Note: the PDK is modified. The flow below ran on IHP SG13G2 with a modified .lib file, in which the cells' delays, pin capacitances and power were randomly rescaled. The results are therefore not those of the original IHP SG13G2. The other PDK files (.lef, .gds, wire RC) are unchanged.

## config.mk

```make
export PLATFORM = ihp-sg13g2
export DESIGN_NAME = key_event_decoder_flat
export DESIGN_NICKNAME = d
export VERILOG_FILES = /design/src/rtl/key_event_decoder_if.sv /design/src/rtl/key_event_decoder.sv /design/src/flat_wrapper.sv
export SDC_FILE = /design/constraint.sdc
export NUM_CORES = 1
export LEC_CHECK = 0
export ABC_CLOCK_PERIOD_IN_PS = 2000
export BUFFER_PORTS_ARGS = -buffer_cell sg13g2_buf_2
export CAP_MARGIN = 20
export CELL_PAD_IN_SITES_DETAIL_PLACEMENT = 0
export CELL_PAD_IN_SITES_GLOBAL_PLACEMENT = 1
export CORE_ASPECT_RATIO = 2
export CORE_MARGIN = 20
export CORE_UTILIZATION = 45
export DETAILED_ROUTE_END_ITERATION = 10
export LIB_FILES = /design/modified/sg13g2_stdcell_typ_1p20V_25C.lib
export PLACE_DENSITY_LB_ADDON = 0.1
export SLEW_MARGIN = 20
export SYNTH_ARGS = -nofsm -noshare
export SYNTH_HDL_FRONTEND = slang
export SYNTH_SLANG_ARGS = --single-unit
```

## constraint.sdc

```tcl
create_clock -name clk_i -period 2 [get_ports clk_i]
set_input_delay 0.4 -clock clk_i [delete_from_list [all_inputs] [get_ports clk_i]]
set_output_delay 0.4 -clock clk_i [all_outputs]
set_load 0.03 [all_outputs]
```

## src/rtl/key_event_decoder_if.sv

```systemverilog
// Key-event bundle between one push-button front end and its consumers.
// The slave side is the decoder; the master side owns the raw key line.
interface key_event_decoder_if;
  logic btn_n_i;
  logic pressed_o;
  logic short_pulse_o;
  logic long_pulse_o;
  logic repeat_pulse_o;

  modport master (
    output btn_n_i,
    input  pressed_o,
    input  short_pulse_o,
    input  long_pulse_o,
    input  repeat_pulse_o
  );

  modport slave (
    input  btn_n_i,
    output pressed_o,
    output short_pulse_o,
    output long_pulse_o,
    output repeat_pulse_o
  );
endinterface

```

## src/rtl/key_event_decoder.sv

```systemverilog
// Synchronises and debounces one active-low key, then classifies each press
// as short, long, or long with auto-repeat using single-cycle event pulses.
//
// state       | meaning
// ------------+-----------------------------------------------------------
// IDLE        | key released and confirmed, waiting for a low sample
// DEB_PRESS   | key seen low, counting stable cycles before accepting it
// HELD        | press confirmed, hold timer running toward a long press
// LONG_HELD   | long press reported, repeat timer issuing auto-repeats
// DEB_RELEASE | key seen high, counting stable cycles before accepting it
module key_event_decoder #(
  parameter int unsigned DEBOUNCE_CYC = 1_000_000,
  parameter int unsigned LONG_CYC     = 50_000_000,
  parameter int unsigned REPEAT_CYC   = 10_000_000
) (
  input logic                clk_i,
  input logic                rst_i,
  key_event_decoder_if.slave key_if
);

  localparam int unsigned DEB_W  = $clog2(DEBOUNCE_CYC + 1);
  localparam int unsigned HOLD_W = $clog2(LONG_CYC + 1);
  localparam int unsigned REP_W  = $clog2(REPEAT_CYC + 1);

  localparam logic [DEB_W-1:0]  DEB_ONE   = DEB_W'(1);
  localparam logic [DEB_W-1:0]  DEB_LAST  = DEB_W'(DEBOUNCE_CYC);
  localparam logic [HOLD_W-1:0] HOLD_ONE  = HOLD_W'(1);
  localparam logic [HOLD_W-1:0] HOLD_LAST = HOLD_W'(LONG_CYC - 1);
  localparam logic [REP_W-1:0]  REP_ONE   = REP_W'(1);
  localparam logic [REP_W-1:0]  REP_LAST  = REP_W'(REPEAT_CYC - 1);

  typedef enum logic [2:0] {
    ST_IDLE,
    ST_DEB_PRESS,
    ST_HELD,
    ST_LONG_HELD,
    ST_DEB_RELEASE
  } state_e;

  state_e              state_q, state_d;
  logic                sync1_q, sync2_q;
  logic [DEB_W-1:0]    deb_cnt_q, deb_cnt_d;
  logic [HOLD_W-1:0]   hold_cnt_q, hold_cnt_d;
  logic [REP_W-1:0]    rep_cnt_q, rep_cnt_d;
  logic                long_q, long_d;
  logic                pressed_q, pressed_d;
  logic                short_pulse_q, short_pulse_d;
  logic                long_pulse_q, long_pulse_d;
  logic                repeat_pulse_q, repeat_pulse_d;
  logic                key_up;

  assign key_up = sync2_q;

  always_comb begin
    state_d        = state_q;
    deb_cnt_d      = deb_cnt_q;
    hold_cnt_d     = hold_cnt_q;
    rep_cnt_d      = rep_cnt_q;
    long_d         = long_q;
    pressed_d      = pressed_q;
    short_pulse_d  = 1'b0;
    long_pulse_d   = 1'b0;
    repeat_pulse_d = 1'b0;

    case (state_q)
      ST_IDLE: begin
        if (!key_up) begin
          state_d   = ST_DEB_PRESS;
          deb_cnt_d = DEB_ONE;
        end
      end

      ST_DEB_PRESS: begin
        if (key_up) begin
          state_d = ST_IDLE;
        end else if (deb_cnt_q == DEB_LAST) begin
          state_d    = ST_HELD;
          pressed_d  = 1'b1;
          hold_cnt_d = '0;
        end else begin
          deb_cnt_d = deb_cnt_q + DEB_ONE;
        end
      end

      // The cycle that sees the release still counts as a hold cycle, so the
      // long press slips only by the cycles actually spent in DEB_RELEASE.
      ST_HELD: begin
        if (hold_cnt_q == HOLD_LAST) begin
          long_pulse_d = 1'b1;
          long_d       = 1'b1;
          state_d      = ST_LONG_HELD;
          rep_cnt_d    = '0;
        end else begin
          hold_cnt_d = hold_cnt_q + HOLD_ONE;
          if (key_up) begin
            state_d   = ST_DEB_RELEASE;
            deb_cnt_d = DEB_ONE;
          end
        end
      end

      ST_LONG_HELD: begin
        if (rep_cnt_q == REP_LAST) begin
          repeat_pulse_d = 1'b1;
          rep_cnt_d      = '0;
        end else begin
          rep_cnt_d = rep_cnt_q + REP_ONE;
        end
        if (key_up) begin
          state_d   = ST_DEB_RELEASE;
          deb_cnt_d = DEB_ONE;
        end
      end

      ST_DEB_RELEASE: begin
        if (!key_up) begin
          state_d = long_q ? ST_LONG_HELD : ST_HELD;
        end else if (deb_cnt_q == DEB_LAST) begin
          state_d       = ST_IDLE;
          pressed_d     = 1'b0;
          short_pulse_d = !long_q;
          long_d        = 1'b0;
        end else begin
          deb_cnt_d = deb_cnt_q + DEB_ONE;
        end
      end

      default: begin
        state_d = ST_IDLE;
      end
    endcase
  end

  always_ff @(posedge clk_i) begin
    if (rst_i) begin
      sync1_q        <= 1'b1;
      sync2_q        <= 1'b1;
      state_q        <= ST_IDLE;
      deb_cnt_q      <= '0;
      hold_cnt_q     <= '0;
      rep_cnt_q      <= '0;
      long_q         <= 1'b0;
      pressed_q      <= 1'b0;
      short_pulse_q  <= 1'b0;
      long_pulse_q   <= 1'b0;
      repeat_pulse_q <= 1'b0;
    end else begin
      sync1_q        <= key_if.btn_n_i;
      sync2_q        <= sync1_q;
      state_q        <= state_d;
      deb_cnt_q      <= deb_cnt_d;
      hold_cnt_q     <= hold_cnt_d;
      rep_cnt_q      <= rep_cnt_d;
      long_q         <= long_d;
      pressed_q      <= pressed_d;
      short_pulse_q  <= short_pulse_d;
      long_pulse_q   <= long_pulse_d;
      repeat_pulse_q <= repeat_pulse_d;
    end
  end

  assign key_if.pressed_o      = pressed_q;
  assign key_if.short_pulse_o  = short_pulse_q;
  assign key_if.long_pulse_o   = long_pulse_q;
  assign key_if.repeat_pulse_o = repeat_pulse_q;

endmodule

```

## src/flat_wrapper.sv

```systemverilog
// flat-port wrapper written by rule: the top's interface ports become plain ports
module key_event_decoder_flat 
#(
  parameter int unsigned DEBOUNCE_CYC = 1_000_000,
  parameter int unsigned LONG_CYC     = 50_000_000,
  parameter int unsigned REPEAT_CYC   = 10_000_000
)
  (clk_i, rst_i, key_if_btn_n_i, key_if_pressed_o, key_if_short_pulse_o, key_if_long_pulse_o, key_if_repeat_pulse_o);
  key_event_decoder_if key_if_i ();
  input logic clk_i;
  input logic rst_i;
  input wire logic [$bits(key_if_i.btn_n_i)-1:0] key_if_btn_n_i;
  output wire logic [$bits(key_if_i.pressed_o)-1:0] key_if_pressed_o;
  output wire logic [$bits(key_if_i.short_pulse_o)-1:0] key_if_short_pulse_o;
  output wire logic [$bits(key_if_i.long_pulse_o)-1:0] key_if_long_pulse_o;
  output wire logic [$bits(key_if_i.repeat_pulse_o)-1:0] key_if_repeat_pulse_o;
  assign key_if_i.btn_n_i = key_if_btn_n_i;
  assign key_if_pressed_o = key_if_i.pressed_o;
  assign key_if_short_pulse_o = key_if_i.short_pulse_o;
  assign key_if_long_pulse_o = key_if_i.long_pulse_o;
  assign key_if_repeat_pulse_o = key_if_i.repeat_pulse_o;
  key_event_decoder #(.DEBOUNCE_CYC(DEBOUNCE_CYC), .LONG_CYC(LONG_CYC), .REPEAT_CYC(REPEAT_CYC)) u_core (.clk_i(clk_i), .rst_i(rst_i), .key_if(key_if_i));
endmodule
```

## ihp-sg13g2_excerpts/config.mk

```make
# Excerpt of ihp-sg13g2/config.mk
# The design's config.mk overrides what is set with ?=.
export DONT_USE_CELLS += \
sg13g2_lgcp_1 \
sg13g2_sighold \
sg13g2_slgcp_1 \
sg13g2_dfrbp_2
export IO_PLACER_V ?= Metal2
export IO_PLACER_H ?= Metal3
export MIN_ROUTING_LAYER    ?= Metal2
export MAX_ROUTING_LAYER    ?= Metal5
```

## ihp-sg13g2_excerpts/tech.lef

```lef
# Excerpt of ihp-sg13g2/lef/sg13g2_tech.lef
LAYER Metal1
  TYPE ROUTING ;
  DIRECTION HORIZONTAL ;
  PITCH 0.42 ;
  WIDTH 0.16 ;
END Metal1
LAYER Metal2
  TYPE ROUTING ;
  DIRECTION VERTICAL ;
  PITCH 0.48 ;
  WIDTH 0.20 ;
END Metal2
LAYER Metal3
  TYPE ROUTING ;
  DIRECTION HORIZONTAL ;
  PITCH 0.42 ;
  WIDTH 0.20 ;
END Metal3
LAYER Metal4
  TYPE ROUTING ;
  DIRECTION VERTICAL ;
  PITCH 0.48 ;
  WIDTH 0.20 ;
END Metal4
LAYER Metal5
  TYPE ROUTING ;
  DIRECTION HORIZONTAL ;
  PITCH 0.42 ;
  WIDTH 0.20 ;
END Metal5
# Excerpt of ihp-sg13g2/lef/sg13g2_stdcell.lef
SITE CoreSite
  CLASS CORE ;
  SIZE 0.48 BY 3.78 ;
END CoreSite
```

## ihp-sg13g2_excerpts/setRC.tcl

```tcl
# Excerpt of ihp-sg13g2/setRC.tcl
# kohm/um and pF/um, for estimates until the routed wires are extracted.
set_layer_rc -layer Metal2 -resistance 2.53519E-03 -capacitance 1.69121E-04
set_layer_rc -layer Metal3 -resistance 1.54329E-03 -capacitance 1.82832E-04
set_layer_rc -layer Metal4 -resistance 6.31424E-04 -capacitance 1.66454E-04
set_layer_rc -layer Metal5 -resistance 6.84051E-04 -capacitance 8.57431E-05
set_wire_rc -signal -resistance 2.07259E-03 -capacitance 1.73072E-04
set_wire_rc -clock -resistance 2.48603E-03 -capacitance 1.44812E-04
```

## ihp-sg13g2_excerpts/modified/cells.lib

```liberty
/* modified .lib: these are not the original PDK's values */
/* An excerpt, not the whole library; the values are the modified ones that the flow read. It holds,
   for a selection of cell families, the type with the most instances after synthesis of run 1. Some
   cells of the worst setup path after synthesis of run 1 are included. Some of that path's arcs
   have their delay table, with only the index points near the path's slews and loads. Of an arc's
   conditions, only those that set its delay on the path are kept. Further tables are examples, with
   their first few index points only. Other cells, attributes and tables are omitted. */
/* /design/modified/sg13g2_stdcell_typ_1p20V_25C.lib (modified) */
library (sg13g2_stdcell_typ_1p20V_25C) {
  delay_model : table_lookup;
  capacitive_load_unit (1,pf);
  leakage_power_unit : "1pW";
  time_unit : "1ns";
  voltage_unit : "1V";
  nom_voltage : 1.2;
  power_lut_template (POWER_7x7ds1) {
    variable_1 : input_transition_time;
    variable_2 : total_output_net_capacitance;
  }
  lu_table_template (TIMING_DELAY_7x7ds1) {
    variable_1 : input_net_transition;
    variable_2 : total_output_net_capacitance;
  }
  power_lut_template (passive_POWER_7x1ds1) {
    variable_1 : input_transition_time;
  }
  cell (sg13g2_a21oi_1) {
    area : 9.072;
    cell_leakage_power : 54.949;
    pin (Y) {
      direction : "output";
      function : "!((A1*A2)+B1)";
      max_capacitance : 0.3;
      timing () {
        related_pin : "A1";
        timing_sense : negative_unate;
        timing_type : combinational;
        cell_rise (TIMING_DELAY_7x7ds1) {
          index_1 ("0.0186, 0.0966, 0.174");
          index_2 ("0.001, 0.0234, 0.039");
          values ( \
            "0.0487866, 0.185851, 0.279485", \
            "0.0755537, 0.219608, 0.313684", \
            "0.0902061, 0.24799, 0.343262" \
          );
        }
      }
      internal_power () {
        related_pin : "B1";
        rise_power (POWER_7x7ds1) {
          index_1 ("0.0186, 0.0966, 0.174");
          index_2 ("0.001, 0.0234, 0.039");
          values ( \
            "0.00264574, 0.00317362, 0.00312492", \
            "0.00257561, 0.00288001, 0.00293668", \
            "0.00275729, 0.0027897, 0.0028599" \
          );
        }
      }
    }
    pin (A1) {
      direction : "input";
      capacitance : 0.00440032;
    }
    pin (A2) {
      direction : "input";
      capacitance : 0.00445226;
    }
    pin (B1) {
      direction : "input";
      capacitance : 0.0042023;
    }
  }
  cell (sg13g2_and2_1) {
    area : 9.072;
    cell_leakage_power : 63.3006;
    pin (X) {
      direction : "output";
      function : "(A*B)";
      max_capacitance : 0.3;
    }
    pin (A) {
      direction : "input";
      capacitance : 0.00254256;
    }
    pin (B) {
      direction : "input";
      capacitance : 0.00253612;
    }
  }
  cell (sg13g2_and3_2) {
    area : 12.7008;
    pin (X) {
      direction : "output";
      function : "(A*B*C)";
      max_capacitance : 0.6;
      timing () {
        related_pin : "C";
        timing_sense : positive_unate;
        timing_type : combinational;
        cell_rise (TIMING_DELAY_7x7ds1) {
          index_1 ("0.0186, 0.0966, 0.174");
          index_2 ("0.001, 0.0468");
          values ( \
            "0.0962585, 0.164719", \
            "0.119375, 0.188049", \
            "0.136995, 0.206626" \
          );
        }
      }
    }
    pin (A) {
      direction : "input";
      capacitance : 0.00255446;
    }
    pin (B) {
      direction : "input";
      capacitance : 0.00252396;
    }
    pin (C) {
      direction : "input";
      capacitance : 0.00252784;
    }
  }
  cell (sg13g2_buf_2) {
    area : 9.072;
    cell_leakage_power : 85.3261;
    pin (X) {
      direction : "output";
      function : "A";
      max_capacitance : 0.6;
    }
    pin (A) {
      direction : "input";
      capacitance : 0.00311692;
    }
  }
  cell (sg13g2_buf_8) {
    area : 23.5872;
    pin (X) {
      direction : "output";
      function : "A";
      max_capacitance : 2.4;
      timing () {
        related_pin : "A";
        timing_sense : positive_unate;
        timing_type : combinational;
        cell_rise (TIMING_DELAY_7x7ds1) {
          index_1 ("0.0186, 0.0966");
          index_2 ("0.001, 0.1872");
          values ( \
            "0.0553117, 0.127424", \
            "0.0927417, 0.166018" \
          );
        }
      }
    }
    pin (A) {
      direction : "input";
      capacitance : 0.0101933;
    }
  }
  cell (sg13g2_dfrbpq_1) {
    area : 48.9888;
    cell_leakage_power : 290.994;
    pin (Q) {
      direction : "output";
      function : "IQ";
      max_capacitance : 0.3;
      timing () {
        related_pin : "CLK";
        timing_sense : non_unate;
        timing_type : rising_edge;
        cell_rise (TIMING_DELAY_7x7ds1) {
          index_1 ("0.0186, 0.0966, 0.174");
          index_2 ("0.001, 0.0234");
          values ( \
            "0.157875, 0.223772", \
            "0.195822, 0.262299", \
            "0.221748, 0.288102" \
          );
        }
      }
    }
    pin (CLK) {
      direction : "input";
      capacitance : 0.00271429;
      internal_power () {
        rise_power (passive_POWER_7x1ds1) {
          index_1 ("0.0186, 0.0966, 0.174");
          values ( \
            "0.0129248, 0.0124728, 0.0125037" \
          );
        }
      }
    }
    pin (D) {
      direction : "input";
      capacitance : 0.00139123;
    }
    pin (RESET_B) {
      direction : "input";
      capacitance : 0.00498493;
    }
    ff (IQ,IQN) {
      clear : "RESET_B'";
      clocked_on : "CLK";
      next_state : "D";
    }
  }
  cell (sg13g2_inv_1) {
    area : 5.4432;
    cell_leakage_power : 40.322;
    pin (Y) {
      direction : "output";
      function : "!(A)";
      max_capacitance : 0.3;
      timing () {
        related_pin : "A";
        timing_sense : negative_unate;
        timing_type : combinational;
        cell_rise (TIMING_DELAY_7x7ds1) {
          index_1 ("0.0186, 0.0966, 0.174");
          index_2 ("0.001, 0.0234");
          values ( \
            "0.0160405, 0.0662196", \
            "0.0310701, 0.0993556", \
            "0.0385783, 0.125603" \
          );
        }
      }
    }
    pin (A) {
      direction : "input";
      capacitance : 0.00349829;
    }
  }
  cell (sg13g2_mux2_1) {
    area : 18.144;
    cell_leakage_power : 206.925;
    pin (X) {
      direction : "output";
      function : "(!S*A0)+(S*A1)";
      max_capacitance : 0.3;
      timing () {
        related_pin : "S";
        timing_sense : negative_unate;
        timing_type : combinational;
        when : "(A0 * !A1)";
        cell_fall (TIMING_DELAY_7x7ds1) {
          index_1 ("0.0966, 0.174");
          index_2 ("0.001, 0.0234");
          values ( \
            "0.159953, 0.221337", \
            "0.179737, 0.241012" \
          );
        }
      }
      internal_power () {
        related_pin : "S";
        rise_power (POWER_7x7ds1) {
          index_1 ("0.0186, 0.0966");
          index_2 ("0.001, 0.0234, 0.039");
          values ( \
            "0.0158843, 0.0165504, 0.0165985", \
            "0.0157245, 0.0163568, 0.016459" \
          );
        }
      }
    }
    pin (A0) {
      direction : "input";
      capacitance : 0.00386496;
    }
    pin (A1) {
      direction : "input";
      capacitance : 0.00400961;
    }
    pin (S) {
      direction : "input";
      capacitance : 0.00701993;
    }
  }
  cell (sg13g2_nand2_1) {
    area : 7.2576;
    cell_leakage_power : 42.2477;
    pin (Y) {
      direction : "output";
      function : "!(A*B)";
      max_capacitance : 0.3;
    }
    pin (A) {
      direction : "input";
      capacitance : 0.00297251;
    }
    pin (B) {
      direction : "input";
      capacitance : 0.00306746;
    }
  }
  cell (sg13g2_nand2_2) {
    area : 10.8864;
    pin (Y) {
      direction : "output";
      function : "!(A*B)";
      max_capacitance : 0.6;
      timing () {
        related_pin : "A";
        timing_sense : negative_unate;
        timing_type : combinational;
        cell_fall (TIMING_DELAY_7x7ds1) {
          index_1 ("0.0186, 0.0966, 0.174");
          index_2 ("0.001, 0.0468");
          values ( \
            "0.0266486, 0.123348", \
            "0.0467176, 0.16309", \
            "0.058041, 0.197609" \
          );
        }
      }
    }
    pin (A) {
      direction : "input";
      capacitance : 0.00575937;
    }
    pin (B) {
      direction : "input";
      capacitance : 0.00588452;
    }
  }
  cell (sg13g2_nor2_1) {
    area : 7.2576;
    cell_leakage_power : 41.4618;
    pin (Y) {
      direction : "output";
      function : "!(A+B)";
      max_capacitance : 0.3;
    }
    pin (A) {
      direction : "input";
      capacitance : 0.00431777;
    }
    pin (B) {
      direction : "input";
      capacitance : 0.00414507;
    }
  }
  cell (sg13g2_nor4_2) {
    area : 21.7728;
    pin (Y) {
      direction : "output";
      function : "!(A+B+C+D)";
      max_capacitance : 0.6;
      timing () {
        related_pin : "B";
        timing_sense : negative_unate;
        timing_type : combinational;
        cell_rise (TIMING_DELAY_7x7ds1) {
          index_1 ("0.0186, 0.0966, 0.174");
          index_2 ("0.001, 0.0468, 0.078");
          values ( \
            "0.0872496, 0.312591, 0.463893", \
            "0.108053, 0.334485, 0.486089", \
            "0.121593, 0.351896, 0.503821" \
          );
        }
      }
    }
    pin (A) {
      direction : "input";
      capacitance : 0.00817761;
    }
    pin (B) {
      direction : "input";
      capacitance : 0.00811837;
    }
    pin (C) {
      direction : "input";
      capacitance : 0.00805433;
    }
    pin (D) {
      direction : "input";
      capacitance : 0.00785824;
    }
  }
  cell (sg13g2_o21ai_1) {
    area : 9.072;
    cell_leakage_power : 87.3816;
    pin (Y) {
      direction : "output";
      function : "!((A1+A2)*B1)";
      max_capacitance : 0.3;
      timing () {
        related_pin : "A2";
        timing_sense : negative_unate;
        timing_type : combinational;
        cell_fall (TIMING_DELAY_7x7ds1) {
          index_1 ("0.174, 0.3294, 0.6408");
          index_2 ("0.001, 0.0234");
          values ( \
            "0.0496791, 0.13045", \
            "0.0595992, 0.161178", \
            "0.0698973, 0.207524" \
          );
        }
      }
    }
    pin (A1) {
      direction : "input";
      capacitance : 0.0034727;
    }
    pin (A2) {
      direction : "input";
      capacitance : 0.00344082;
    }
    pin (B1) {
      direction : "input";
      capacitance : 0.00330592;
    }
  }
  cell (sg13g2_or3_1) {
    area : 12.7008;
    cell_leakage_power : 92.6615;
    pin (X) {
      direction : "output";
      function : "(A+B+C)";
      max_capacitance : 0.3;
      timing () {
        related_pin : "A";
        timing_sense : positive_unate;
        timing_type : combinational;
        cell_rise (TIMING_DELAY_7x7ds1) {
          index_1 ("0.0186, 0.0966");
          index_2 ("0.001, 0.0234, 0.039");
          values ( \
            "0.0445439, 0.0912159, 0.121376", \
            "0.072755, 0.119699, 0.149831" \
          );
        }
      }
    }
    pin (A) {
      direction : "input";
      capacitance : 0.00378758;
    }
    pin (B) {
      direction : "input";
      capacitance : 0.00369034;
    }
    pin (C) {
      direction : "input";
      capacitance : 0.0035085;
    }
  }
  cell (sg13g2_tiehi) {
    area : 7.2576;
    cell_leakage_power : 34.8397;
    pin (L_HI) {
      direction : "output";
      function : "1";
    }
  }
  cell (sg13g2_xnor2_1) {
    area : 14.5152;
    cell_leakage_power : 124.651;
    pin (Y) {
      direction : "output";
      function : "!(A^B)";
      max_capacitance : 0.3;
      timing () {
        related_pin : "A";
        timing_sense : non_unate;
        timing_type : combinational;
        cell_rise (TIMING_DELAY_7x7ds1) {
          index_1 ("0.0186, 0.0966");
          index_2 ("0.001, 0.0234, 0.039");
          values ( \
            "0.0320937, 0.109985, 0.163045", \
            "0.0483433, 0.128964, 0.182239" \
          );
        }
      }
    }
    pin (A) {
      direction : "input";
      capacitance : 0.00573423;
    }
    pin (B) {
      direction : "input";
      capacitance : 0.00519008;
    }
  }
}
```

# results with the modified .lib
; After elaboration in Yosys (flattened, before gate mapping)
; Index checks and enable logic that the tools add are counted.
[word_totals]
ff_bits = 80
inputBits = 3
[classes]
bitwise = 5
reduce_logical = 16
add_sub_neg = 3
eq_ne = 16
muxes = 32
[ops]
columns = operator, n
row1 = $mux 20, 6
row2 = $pmux 20 s5, 1
row3 = $mux 26, 3
row4 = $pmux 26 s2, 1
row5 = $mux 24, 2
row6 = $pmux 24 s2, 1
row7 = $add 26x1->26 const B, 1
row8 = $eq 26x26->1 const B, 1
row9 = $add 24x1->24 const B, 1
row10 = $eq 24x24->1 const B, 1
row11 = $mux 3, 7
row12 = $add 20x1->20 const B, 1
row13 = $eq 20x20->1 const B, 1
row14 = $pmux 3 s5, 1
row15 = $reduce_and 5->1, 2
row16 = $mux 1, 8
row17 = $ne 2x1->1 const B, 4
row18 = $reduce_and 4->1, 2
row19 = $reduce_bool 2->1, 4
row20 = $eq 3x2->1 const B, 2
row21 = $ne 2x2->1 const B, 3
row22 = $not 1->1, 5
row23 = $reduce_bool 5->1, 1
row24 = $pmux 1 s2, 2
row25 = other kinds (10), 11

; Logic depth before layout (Yosys ltp)
; Gate-level depths: netlist of run 1.
[depth]
depth_word = 4
depth_mapped = 10
ltp_nobuf = 6

; Worst setup path before layout of run 1
; OpenSTA, ideal clock, no wires.
[synth_path]
path_kind = reg2reg
start = register u_core.hold_cnt_q[2]
end = register u_core.rep_cnt_q[6]
stages_incl_launch_ff = 10
t_arrival_ns = 1.269
required_ns = 1.878
path_slack_ns = 0.609
cell_sequence = dfrbpq_1 -> and3_2 -> buf_8 -> nand2_2 -> buf_8 -> nor4_2 -> o21ai_1 -> buf_4 -> nor4_2 -> mux2_1
[synth_via]
elab_chain_cells = 3
[synth_lines]
columns = item, line
row1 = from (decl), key_event_decoder.sv:43  ; logic [HOLD_W-1:0] hold_cnt_q, hold_cnt_d;
row2 = from (signal assigned), key_event_decoder.sv:152  ; hold_cnt_q <= hold_cnt_d;
row3 = $eq 26x26->1, key_event_decoder.sv:88  ; if (hold_cnt_q == HOLD_LAST) begin
row4 = $ne 2x1->1 (no line), n/a
row5 = $reduce_and 2->1 (no line), n/a
row6 = to (signal assigned), key_event_decoder.sv:153  ; rep_cnt_q <= rep_cnt_d;
row7 = to (decl), key_event_decoder.sv:44  ; logic [REP_W-1:0] rep_cnt_q, rep_cnt_d;
; Every way passes these cells.
; A chain may end at the register's enable or synchronous reset.

; Worst setup path in the final report of run 1
[layout_path]
start = register u_core.hold_cnt_q[25]
end = register u_core.hold_cnt_q[13]
[layout_via]
elab_chain_cells = 3
[layout_lines]
columns = item, line
row1 = $eq 26x26->1, key_event_decoder.sv:88
row2 = $ne 2x2->1 (no line), n/a
row3 = $reduce_and 4->1 (no line), n/a
; Every way passes these cells.

; Cells and area after synthesis of run 1, for the excerpt's cell types
[synth_cells_by_type]
columns = cell_type, n, total_area_um2
row1 = dfrbpq_1, 80, 3919.1
row2 = a21oi_1, 51, 462.7
row3 = o21ai_1, 49, 444.5
row4 = nor2_1, 43, 312.1
row5 = nand2_1, 39, 283.0
row6 = and2_1, 33, 299.4
row7 = inv_1, 31, 168.7
row8 = mux2_1, 27, 489.9
row9 = or3_1, 23, 292.1
row10 = buf_2, 15, 136.1
row11 = nor4_2, 8, 174.2
row12 = buf_8, 3, 70.8
row13 = xnor2_1, 2, 29.0
row14 = and3_2, 1, 12.7
row15 = nand2_2, 1, 10.9
row16 = tiehi, 1, 7.3
row17 = types not in the excerpt (21), 171, 1830.6
row18 = total, 578, 8943.1

; Slew, load and delay along the worst setup path after synthesis of run 1
; OpenSTA, ideal clock, no wires.
[synth_path_start]
path_kind = reg2reg
launch_clk_at_ns = 0.0000
[synth_path_arcs]
columns = cell_type, arc, edge_in_out, input_slew_ns, load_pF, cell_delay_ns, t_out_ns
row1 = dfrbpq_1, CLK->Q, rise->rise, 0.0000, 0.0188, 0.2011, 0.2011
row2 = and3_2, C->X, rise->rise, 0.0863, 0.0104, 0.1304, 0.3314
row3 = buf_8, A->X, rise->rise, 0.0373, 0.0153, 0.0698, 0.4012
row4 = nand2_2, A->Y, rise->fall, 0.0219, 0.0251, 0.0788, 0.4800
row5 = buf_8, A->X, fall->fall, 0.0828, 0.0489, 0.1096, 0.5896
row6 = nor4_2, C->Y, fall->rise, 0.0352, 0.0274, 0.2093, 0.7990
row7 = o21ai_1, A2->Y, rise->fall, 0.2403, 0.0042, 0.0668, 0.8658
row8 = buf_4, A->X, fall->fall, 0.0414, 0.0584, 0.1122, 0.9780
row9 = nor4_2, B->Y, fall->rise, 0.0579, 0.0071, 0.1278, 1.1057
row10 = mux2_1, S->X, rise->fall, 0.1035, 0.0014, 0.1628, 1.2685
[synth_path_end]
t_arrival_ns = 1.2685
required_ns = 1.8779
path_slack_ns = 0.6094

# results with the modified .lib
==> results.md, run 1 <==
* Outcome: finished with violations
* Failing checks: fanout limit
* First-pass GRT wire length at 26.03 mm
* FMAX at 585.7 MHz
* Fin Hold WS at 0.2242 ns
* Core Box Area at 0.01953 mm²
* Worst slew margin at 0.8526
* Total clock buffers created by CTS at 17
* Tmin final at 1.707 ns
* Die area at 0.03344 mm²
* Skew-Pair Late Insertion Delay at 0.32 ns
* PwrDens at 476.9 mW/mm²
* List of most frequent post-synthesis cells: 80 x dfrbpq_1, 51 x a21oi_1, 49 x o21ai_1
* Port Buf Inserts at 6
* N_taps at 0
* Area leader, netlist: dfrbpq_1
* Synth top area share at 0.4382
* Crit share post-route at 0.8537
* CP dominant cell by count: buf_1
* Yosys warning total at 1
* Setup Buffers After CTS at 0
* Clock Sinks at 80
* CTS Root Cell: buf_8
* Top Metal Used: Metal4
* Post-DP HPWL at 12.85 mm
* Unique masters post-synth at 37
* Ports at 7
* Clock slew at the register clock pins of the worst setup and hold paths at 0.03 ns
* Fill count at 1139
* Final worst slack at 0.2926 ns
* VDD IR max at 8.738 mV
* Post-CTS sizing at 0
* Die Wd at 139.7 µm
* Total number of vias at 4304
* Post-Synthesis Cells at between 500 and 600
* Routed len/inst at approximately 24 µm
* Largest net degree at the start of global routing at 17
* First-pass iteration count of the detailed router at 4
* RSZ-0062 raised after global routing: false
* Hold endpoint: u_core.sync1_q
* Critical Path RT at roughly 2.2 ns
* CP Depth at 8
* Max-cap viol count at 0
* FF+latch count, synth at 80
* Antenna violations before repair at 0
* Setup CP Type: reg2reg
* Switching power share of the total at 0.1320
* Dominant synthesized flop cell: dfrbpq_1
* Clock Tree Buf Depth at 2
* Wl on Metal2 at a little over 10 mm
* Buf/Inv on CP at 2
* Proportion of layout cells with a drive suffix above 1 at 0.06296
* Slowest-stage cell, CP: nand4_1
* Slew @ Worst Pin at around 0.37 ns
* Total power at around 0.005 W
* Final setup TNS at 0 ns
* Hold Buf Count CTS at 0
* Setup crit end kind: flop
* Vias per cell at between 6 and 7
* Total grt overflow at 0
* Worst Min Path Start: key_if_btn_n_i
* Number of global-route vias before repair at about 4000
* Gpl congestion at 0.4588
* Reg-to-Reg End: u_core.hold_cnt_q[13]
* Top cells by area, synth: dfrbpq_1 44%, mux2_1 5.5%, a21oi_1 5.2%
* Initial core utilization at 0.4579
* CTS tree: built
* Metal3 wire len at around 5.2 mm
* CP max stage delay at 0.30 ns
* DRC viols at 0
* Worst R2R Path Depth at 8
* RR Startpoint: u_core.hold_cnt_q[25]
* Crit-path leading delay family: simple AND/OR/NAND/NOR gates
* CP cell instances: nor2b_1, nand4_1, or4_1, a22oi_1, buf_1, buf_1, nor3_1, mux2_1
* All-Layer GR Usage at 0.07031
* Lkg Pwr at 367.3 nW
* Multi-input gate area at 0.004409 mm²
* Count of final hold-check violations at 0
* Diode count at 0
* Die height at 239.4 µm
* Register area at 0.003919 mm²
* Final Skew at approximately 0.0090 ns
* Final setup fails at 0
* Final ANT Viol Nets at 0
* Arrival @ worst endpoint at 1.91 ns
* Synth Cell Area at a little under 0.009 mm²
* Clock share of power at 0.452
* Layout area overhead at 14.08%
* Internal power at 0.004223 W
* Hold Crit Class: in2reg
* Startpoint types: flop
* CTS H-tree lvls at 4
* Cell row count at 52
* Max-fanout violation count at 1
* Synthesized area per cell at 15.47 µm²
* Comb power frac at 0.025
* Share of total power in sequential cells at 0.523
* Worst hold path depth at 2
* Switching power at between 0.0006 and 0.0007 W
* DRC violation total after the first TritonRoute iteration at about 250
* Seq/Total Area, Yosys at 0.4382
* Count leader, synth: dfrbpq_1
* DRT Wirelength at between 15 and 20 mm
* Slew Limit Fails at 0
* Final net count at 688
* Setup slack at placement at 0.3148 ns
* Flop2flop setup slack at 0.29 ns
* DR WL Metal4 at 909 µm
* Crit Path Max Fanout at 7
cell type report:
| type | instances | share of cell area |
|---|---|---|
| tie cells | 80 | 0.05691 |
| inverters | 31 | 0.01654 |
| repair buffers | 50 | 0.03681 |
| clock buffers | 17 | 0.07345 |
| multi-input cells | 425 | 0.4322 |
| flip-flops and latches | 80 | 0.3841 |
layer usage:
layer	up-vias	global-route usage
Metal1	2240	-
Metal2	1930	0.2175
Metal4	0	0.003042
Metal3	134	0.07839
Metal5	-	0
how the worst max path moves through the flow:
stage                                      from                    end  slack [ns]
after floorplan            u_core.hold_cnt_q[2]    u_core.rep_cnt_q[6]        0.61
after global placement    u_core.hold_cnt_q[25]  u_core.hold_cnt_q[21]        0.36
after detailed placement  u_core.hold_cnt_q[25]  u_core.hold_cnt_q[21]        0.31
after CTS                 u_core.hold_cnt_q[25]  u_core.hold_cnt_q[13]        0.30
after global routing      u_core.hold_cnt_q[25]  u_core.hold_cnt_q[13]        0.18
final                     u_core.hold_cnt_q[25]  u_core.hold_cnt_q[13]        0.29
state kept, by name, summed over array words and instances, names as in the netlist, 3 cells and up:
| register | cells |
|---|---|
| u_core.state_q | 3 |
| u_core.hold_cnt_q | 26 |
| u_core.deb_cnt_q | 20 |
| u_core.rep_cnt_q | 24 |
worst register-to-register path, stage delays in order, from the launching register on:
cell      delay (ns)
dfrbpq_1        0.21
nor2b_1         0.09
nand4_1         0.30
or4_1           0.27
a22oi_1         0.15
buf_1           0.20
buf_1           0.18
nor3_1          0.07
mux2_1          0.13
power by group through the flow:
stage                     Combinational, W  Sequential [W]  Clock (W)
after floorplan                  0.0000983         0.00257          0
after global placement            0.000118         0.00257          0
after detailed placement          0.000120         0.00257          0
after CTS                         0.000120         0.00254    0.00223
after global routing              0.000137         0.00254    0.00230
final                             0.000122         0.00255    0.00220
metrics by stage:
| stage | utilization | instance area (µm²) | cells |
|---|---|---|---|
| 6_report | 0.5224 | 10200 | 683 |
| 5_1_grt | 0.5224 | 10200 | 683 |
| 4_1_cts | 0.5224 | 10200 | 683 |
| 3_5_place_dp | 0.4840 | 9453 | 666 |
| 3_3_place_gp | 0.4840 | 9453 | 666 |
| 2_1_floorplan | - | 9517 | 657 |
cell usage in the layout, fill, tap and decap left out, types with 5 or more instances in the layout:
cell and n:
buf_16 16, nor2b_1 14, nor4_1 10, nand3_1 21, or3_1 23, buf_2 7
and2_1 33, nor2_1 43, mux2_1 27, or2_1 6, and3_1 6, nand4_1 20
o21ai_1 49, nor4_2 8, tiehi 80, a21oi_1 51, inv_1 31, nor3_1 29
dfrbpq_1 80, a21o_1 5, nand2_1 39, buf_1 43, or4_1 5, nand3b_1 7
kinds of logic (layout without fill, tap and decap cells):
family | after synthesis | after routing | share of synthesized area
simple gates | 280 | 280 | 0.3098
compound gates | 115 | 115 | 0.1235
flops | 80 | 80 | 0.4382
buf+inv | 72 | 98 | 0.06797
mux | 27 | 27 | 0.05478
xor+xnor | 3 | 3 | 0.004869
other cells | 1 | 80 | 0.0008115
Note: power is estimated with default switching activity, not from simulation.
==> inputs of run 2 (changes only) <==
Settings changed: CORE_UTILIZATION 45 to 55.
# results with the modified .lib
==> run 2 against run 1 <==
Net effect: the run still ends with fanout limit unresolved; via count down 2.3%; sequential power is essentially flat; die area shrank 14%; register-to-register slack worse by 0.07 ns; combinational power fell by 6%; worst hold slack improved by 0.0067 ns; setup slack worse by 0.073 ns; final cell count shrank 1.6%; critical endpoint is now u_core.deb_cnt_q[19].
==> results.md, run 2 (synthesized netlist as in run 1, its figures left out) <==
* Outcome: finished with violations
* Failing checks: fanout limit
* Clock Tree Buf Depth at 2 (unchanged)
* Number of global-route vias before repair at 3994 (-1.1%)
* Fill count at 821 (-28%)
* Share of total power in sequential cells at 0.526 (+0.003)
* Worst slew margin at 0.7896 (-0.06299)
* Internal power at 0.004219 W (-0.10%)
* Switching power at 0.0006232 W (-3.0%)
* Setup Buffers After CTS at 0 (unchanged)
* CTS Root Cell: buf_8
* CTS tree: built
* Setup crit end kind: flop
* VDD IR max at 5.310 mV (-39%)
* Post-CTS sizing at 0 (unchanged)
* Critical Path RT at 2.20 ns (about the same)
* Setup CP Type: reg2reg
* Clock Sinks at 80 (unchanged)
* Worst hold path depth at 2 (unchanged)
* Final Skew at 0.007629 ns (-0.001379 ns)
* Reg-to-Reg End: u_core.deb_cnt_q[19]
* Proportion of layout cells with a drive suffix above 1 at 0.06696 (+0.004007)
* Regs by FF count: u_core.hold_cnt_q x26, u_core.rep_cnt_q x24, u_core.deb_cnt_q x20
* Skew-Pair Late Insertion Delay at 0.32 ns (about the same)
* FMAX at 561.8 MHz (-4.1%)
* RR Startpoint: u_core.hold_cnt_q[18]
* Clock share of power at 0.450 (-0.002)
* Count of final hold-check violations at 0 (unchanged)
* Global Route Metal4 Usage at 0.006678 (+0.003636)
* Die height at 220.3 µm (-8.0%)
* Vias per cell at 6.254 (-0.75%)
* Total grt overflow at 0 (unchanged)
* Multi-input gate area at 0.004409 mm² (unchanged)
* CTS H-tree lvls at 4 (unchanged)
* Metal3 usage at 0.08523 (+0.006839)
* First-pass iteration count of the detailed router at 4 (unchanged)
* Initial core utilization at 0.5730 (+0.1151)
* Die area at 0.02868 mm² (-14%)
* Die Wd at 130.2 µm (-6.8%)
* Most frequent cells in the layout: 80 x dfrbpq_1, 80 x tiehi, 51 x a21oi_1
* All-Layer GR Usage at 0.07618 (+0.005877)
* DRC violation total after the first TritonRoute iteration at 213 (-16%)
* Hold Buf Count CTS at 0 (unchanged)
* Tmin final at 1.780 ns (+0.07255 ns)
* Slew Limit Fails at 0 (unchanged)
* Arrival @ worst endpoint at 1.98 ns (+0.07 ns)
* Switching power share of the total at 0.1287 (-0.003292)
* Lkg Pwr at 226.3 nW (-38%)
* Total number of vias at 4203 (-2.3%)
* Crit Path Max Fanout at 8 (+1)
* Comb power frac at 0.024 (about the same)
* Final net count at 677 (-1.6%)
* Port Buf Inserts at 6 (unchanged)
* Crit share post-route at 0.8900 (+0.03628)
* Diode count at 0 (unchanged)
* Routed len/inst at 22.79 µm (-4.5%)
* Slew @ Worst Pin at 0.5275 ns (+0.1579 ns)
* DRC viols at 0 (unchanged)
* Flop2flop setup slack at 0.22 ns (-0.07 ns)
* DRT Wirelength at 15.32 mm (-6.0%)
* Post-DP HPWL at 12.05 mm (-6.3%)
* Register area at 0.003919 mm² (unchanged)
* GR peak layer: Metal2
* Worst Min Path Start: key_if_btn_n_i
* First-pass GRT wire length at 24.87 mm (-4.5%)
* Antenna violations before repair at 0 (unchanged)
* Ports at 7 (unchanged)
* Total power at 0.004842 W (-0.48%)
* Largest net degree at the start of global routing at 17 (unchanged)
* Layout area overhead at 13.23%
* Core Box Area at 0.01561 mm² (-20%)
* Final setup TNS at 0 ns (unchanged)
* Hold endpoint: u_core.sync1_q
* N_taps at 0 (unchanged)
* Worst R2R Path Depth at 7 (-1)
* Max-fanout violation count at 1 (unchanged)
* PwrDens at 478.2 mW/mm² (+0.27%)
* Top reg by flops: u_core.hold_cnt_q
* Max reg flops at 26 (unchanged)
* Total clock buffers created by CTS at 17 (unchanged)
* RSZ-0062 raised after global routing: false
* Final ANT Viol Nets at 0 (unchanged)
* Max-cap viol count at 0 (unchanged)
* Startpoint types: flop
* Cell row count at 46 (-12%)
* Clock slew at the register clock pins of the worst setup and hold paths at 0.03 ns (about the same)
* Fin Hold WS at 0.2308 ns (+0.006680 ns)
* Hold Crit Class: in2reg
* Metal2 Usage GRT at 0.2362 (+0.01875)
* Final setup fails at 0 (unchanged)
* Gpl congestion at 0.4654 (+1.4%)
==> run 2: how the worst max path moves through the flow <==
| stage | from | endpoint | slack (ns) | cells after the start |
|---|---|---|---|---|
| after floorplan | u_core.hold_cnt_q[2] | u_core.rep_cnt_q[6] | 0.61 | 9 |
| after global placement | u_core.hold_cnt_q[25] | u_core.deb_cnt_q[19] | 0.33 | 7 |
| after detailed placement | u_core.hold_cnt_q[25] | u_core.deb_cnt_q[13] | 0.25 | 7 |
| after CTS | u_core.hold_cnt_q[25] | u_core.deb_cnt_q[13] | 0.24 | 7 |
| after global routing | u_core.hold_cnt_q[18] | u_core.deb_cnt_q[14] | 0.1 | 7 |
| final | u_core.hold_cnt_q[18] | u_core.deb_cnt_q[19] | 0.22 | 7 |
==> run 2: critical path: stages, from the launching register on <==
cell and delay [ns]:
dfrbpq_1 0.22, nor2_1 0.07, nand4_1 0.32, or4_1 0.24, a221oi_1 0.45, buf_1 0.20
and2_1 0.08, mux2_1 0.08
==> run 2: per-stage QoR <==
step | instance area (µm²) | setup slack (ns) | instances | utilization
after global routing | 10130 | 0.09595 | 672 | 0.6488
after global placement | 9377 | 0.3338 | 655 | 0.6008
after CTS | 10130 | 0.2408 | 672 | 0.6488
final | 10130 | 0.2201 | 672 | 0.6488
after detailed placement | 9377 | 0.2509 | 655 | 0.6008
after floorplan | 9517 | 0.6094 | 657 | -
==> run 2: area by class of cell <==
type / instances / share of cell area
multi-input cells: 425 / 0.4354
flip-flops and latches: 80 / 0.3870
clock buffers: 17 / 0.07400
tie cells: 80 / 0.05734
repair buffers: 39 / 0.02956
inverters: 31 / 0.01666
==> run 2: routing by layer <==
metal   up-vias  routed length [µm]
Metal5        -                   0
Metal4        0                 888
Metal3      102                4927
Metal2     1889                9500
Metal1     2212                   -
==> run 2: power by group through the flow <==
stage | Clock, W | Combinational, W | Sequential (W)
6_report | 0.00218 | 0.000115 | 0.00255
5_1_grt | 0.00227 | 0.000128 | 0.00255
4_1_cts | 0.00221 | 0.000113 | 0.00255
3_5_place_dp | 0 | 0.000112 | 0.00257
3_3_place_gp | 0 | 0.000111 | 0.00257
2_1_floorplan | 0 | 0.0000983 | 0.00257
==> inputs of run 3 (changes only) <==
Settings changed: PLACE_DENSITY set to 0.95, PLACE_DENSITY_LB_ADDON 0.1 to not set.
# results with the modified .lib
==> run 3 against run 2 <==
Net effect: the run still ends with fanout limit unresolved; utilization up 0.22 points; critical path depth rose by 1; register-to-register slack better by 0.08 ns; sequential power about the same; first-iteration DRC count increased by 21%; clock power about the same; critical path type unchanged.
==> results.md, run 3 (synthesized netlist as in run 1, its figures left out) <==
* Crit share post-route at 0.8494 (-0.04059)
* Routed len/inst at 22.47 µm (-1.4%)
* Core Box Area at 0.01561 mm² (unchanged)
* Slew @ Worst Pin at 0.3860 ns (-0.1415 ns)
* Max reg flops at 26 (unchanged)
* Post-CTS sizing at 0 (unchanged)
* Die area at 0.02868 mm² (unchanged)
* First-pass GRT wire length at 25.06 mm (+0.78%)
* Largest net degree at the start of global routing at 17 (unchanged)
* Hold Buf Count CTS at 0 (unchanged)
* Regs by FF count: u_core.hold_cnt_q x26, u_core.rep_cnt_q x24, u_core.deb_cnt_q x20
* Final Skew at 0.004997 ns (-0.002632 ns)
* Total number of vias at 4220 (+0.40%)
* Non-Filler Instances at 676 (+0.60%)
* Crit-path leading delay family: simple AND/OR/NAND/NOR gates
* CTS Root Cell: buf_8
* Setup CP Type: reg2reg
* VDD IR max at 5.303 mV (-0.14%)
* DRC viols at 0 (unchanged)
* DRC violation total after the first TritonRoute iteration at 258 (+21%)
* Lkg Pwr at 227.3 nW (+0.43%)
* Vias per cell at 6.243 (-0.19%)
* Slew Limit Fails at 0 (unchanged)
* Fin Hold WS at 0.2340 ns (+0.003200 ns)
* Initial core utilization at 0.5730 (unchanged)
* Critical Path RT at 2.20 ns (about the same)
* CTS tree: built
* Startpoint types: flop
* Most frequent cells in the layout: 80 x dfrbpq_1, 80 x tiehi, 51 x a21oi_1
* Proportion of layout cells with a drive suffix above 1 at 0.06657 (-0.0003962)
* RR Startpoint: u_core.hold_cnt_q[18]
* CP max stage delay at 0.30 ns (-0.15 ns)
* RSZ-0062 raised after global routing: false
* Setup crit end kind: flop
* Clock Tree Buf Depth at 2 (unchanged)
* Arrival @ worst endpoint at 1.89 ns (-0.09 ns)
* Hold Crit Class: in2reg
* Gpl congestion at 0.4657 (about the same)
* Final setup fails at 0 (unchanged)
* Number of global-route vias before repair at 4023 (+0.73%)
* Outcome: finished with violations
* CP dominant cell by count: buf_1
* Die height at 220.3 µm (unchanged)
* Ports at 7 (unchanged)
* Clock slew at the register clock pins of the worst setup and hold paths at 0.03 ns (about the same)
* FMAX at 588.7 MHz (+4.8%)
* Share of total power in sequential cells at 0.525 (about the same)
* Final net count at 681 (+0.59%)
* DP Cell Count at 659 (+0.61%)
* Setup Buffers After CTS at 0 (unchanged)
* DR WL Metal4 at 646 µm (-27%)
* All-Layer GR Usage at 0.07724 (+0.001060)
* CTS H-tree lvls at 4 (unchanged)
* Final setup TNS at 0 ns (unchanged)
* CP cell instances: nor2_1, nand4_1, or4_1, a22oi_1, buf_1, buf_1, nor3_1, mux2_1
* Clock share of power at 0.450 (about the same)
* Tmin final at 1.699 ns (-0.08119 ns)
* Wl on Metal2 at 9.734 mm (+2.5%)
* Post-DP HPWL at 11.74 mm (-2.6%)
* Die Wd at 130.2 µm (unchanged)
* Failing checks: fanout limit
* Diode count at 0 (unchanged)
* Total clock buffers created by CTS at 17 (unchanged)
* Final ANT Viol Nets at 0 (unchanged)
* First-pass iteration count of the detailed router at 4 (unchanged)
* Cell row count at 46 (unchanged)
* Post-DP Area at 0.009411 mm² (+0.37%)
* DRT Wirelength at 15.19 mm (-0.80%)
* Buf/Inv on CP at 2 (+1)
* Total grt overflow at 0 (unchanged)
* Clock Sinks at 80 (unchanged)
* Antenna violations before repair at 0 (unchanged)
* Flop2flop setup slack at 0.30 ns (+0.08 ns)
* Worst Min Path Start: key_if_btn_n_i
* Count of final hold-check violations at 0 (unchanged)
* Port Buf Inserts at 6 (unchanged)
* Max-cap viol count at 0 (unchanged)
* Metal3 wire len at 4.812 mm (-2.3%)
* Switching power share of the total at 0.1292 (+0.0004617)
* Crit Path Max Fanout at 8 (unchanged)
* Comb power frac at 0.024 (about the same)
* Max-fanout violation count at 1 (unchanged)
* Layout area overhead at 13.61%
* Skew-Pair Late Insertion Delay at 0.32 ns (about the same)
* Internal power at 0.004221 W (about the same)
* Slowest-stage cell, CP: nand4_1
* PwrDens at 477.1 mW/mm² (-0.23%)
* N_taps at 0 (unchanged)
* Critical Path Source: u_core.hold_cnt_q[18]
* Post-route cell area at 0.01016 mm² (+0.34%)
* Top reg by flops: u_core.hold_cnt_q
* Switching power at 0.0006261 W (+0.47%)
* Worst slew margin at 0.8461 (+0.05642)
==> run 3: changes by cell type in the layout (fill, tap and decap cells not counted) <==
cell   change
buf_1      +4
buf_2      -1
buf_4      +1
==> run 3: per-stage QoR <==
| step | worst slack (ns) | utilization | total power, W |
|---|---|---|---|
| finish | 0.3012 | 0.6510 | 0.004847 |
| global route | 0.1790 | 0.6510 | 0.004940 |
| CTS | 0.3160 | 0.6510 | 0.004870 |
| detailed placement | 0.3298 | 0.6030 | 0.002683 |
| global placement | 0.3756 | 0.6030 | 0.002680 |
| floorplan | 0.6094 | - | 0.002665 |
==> run 3: path summary, 6_finish.rpt <==
kind / end / cells after the start
min: u_core.sync1_q / 2
max reg2reg: u_core.hold_cnt_q[14] / 8
max: u_core.hold_cnt_q[14] / 8
min reg2reg: u_core.key_up / 1
==> run 3: power by group through the flow <==
stage	logic [W]	clock network [W]	registers, W
global placement	0.000113	0	0.00257
global route	0.000133	0.00226	0.00254
floorplan	0.0000983	0	0.00257
finish	0.000119	0.00218	0.00255
CTS	0.000115	0.00221	0.00254
detailed placement	0.000115	0	0.00257
==> run 3: cell type report <==
class / instances / area, µm²
timing repair buffer: 43 / 333.9
inverter: 31 / 168.7
sequential: 80 / 3919
tie: 80 / 580.6
clock buffer: 17 / 749.3
fill: 795 / 5447
multi-input combinational: 425 / 4409
==> run 3: per-layer routing <==
| metal | vias to the layer above | track usage | share of wire |
|---|---|---|---|
| Metal1 | 2211 | - | - |
| Metal2 | 1888 | 0.2476 | 0.64 |
| Metal3 | 121 | 0.08340 | 0.32 |
| Metal4 | 0 | 0.002838 | 0.043 |
| Metal5 | - | 0 | 0 |
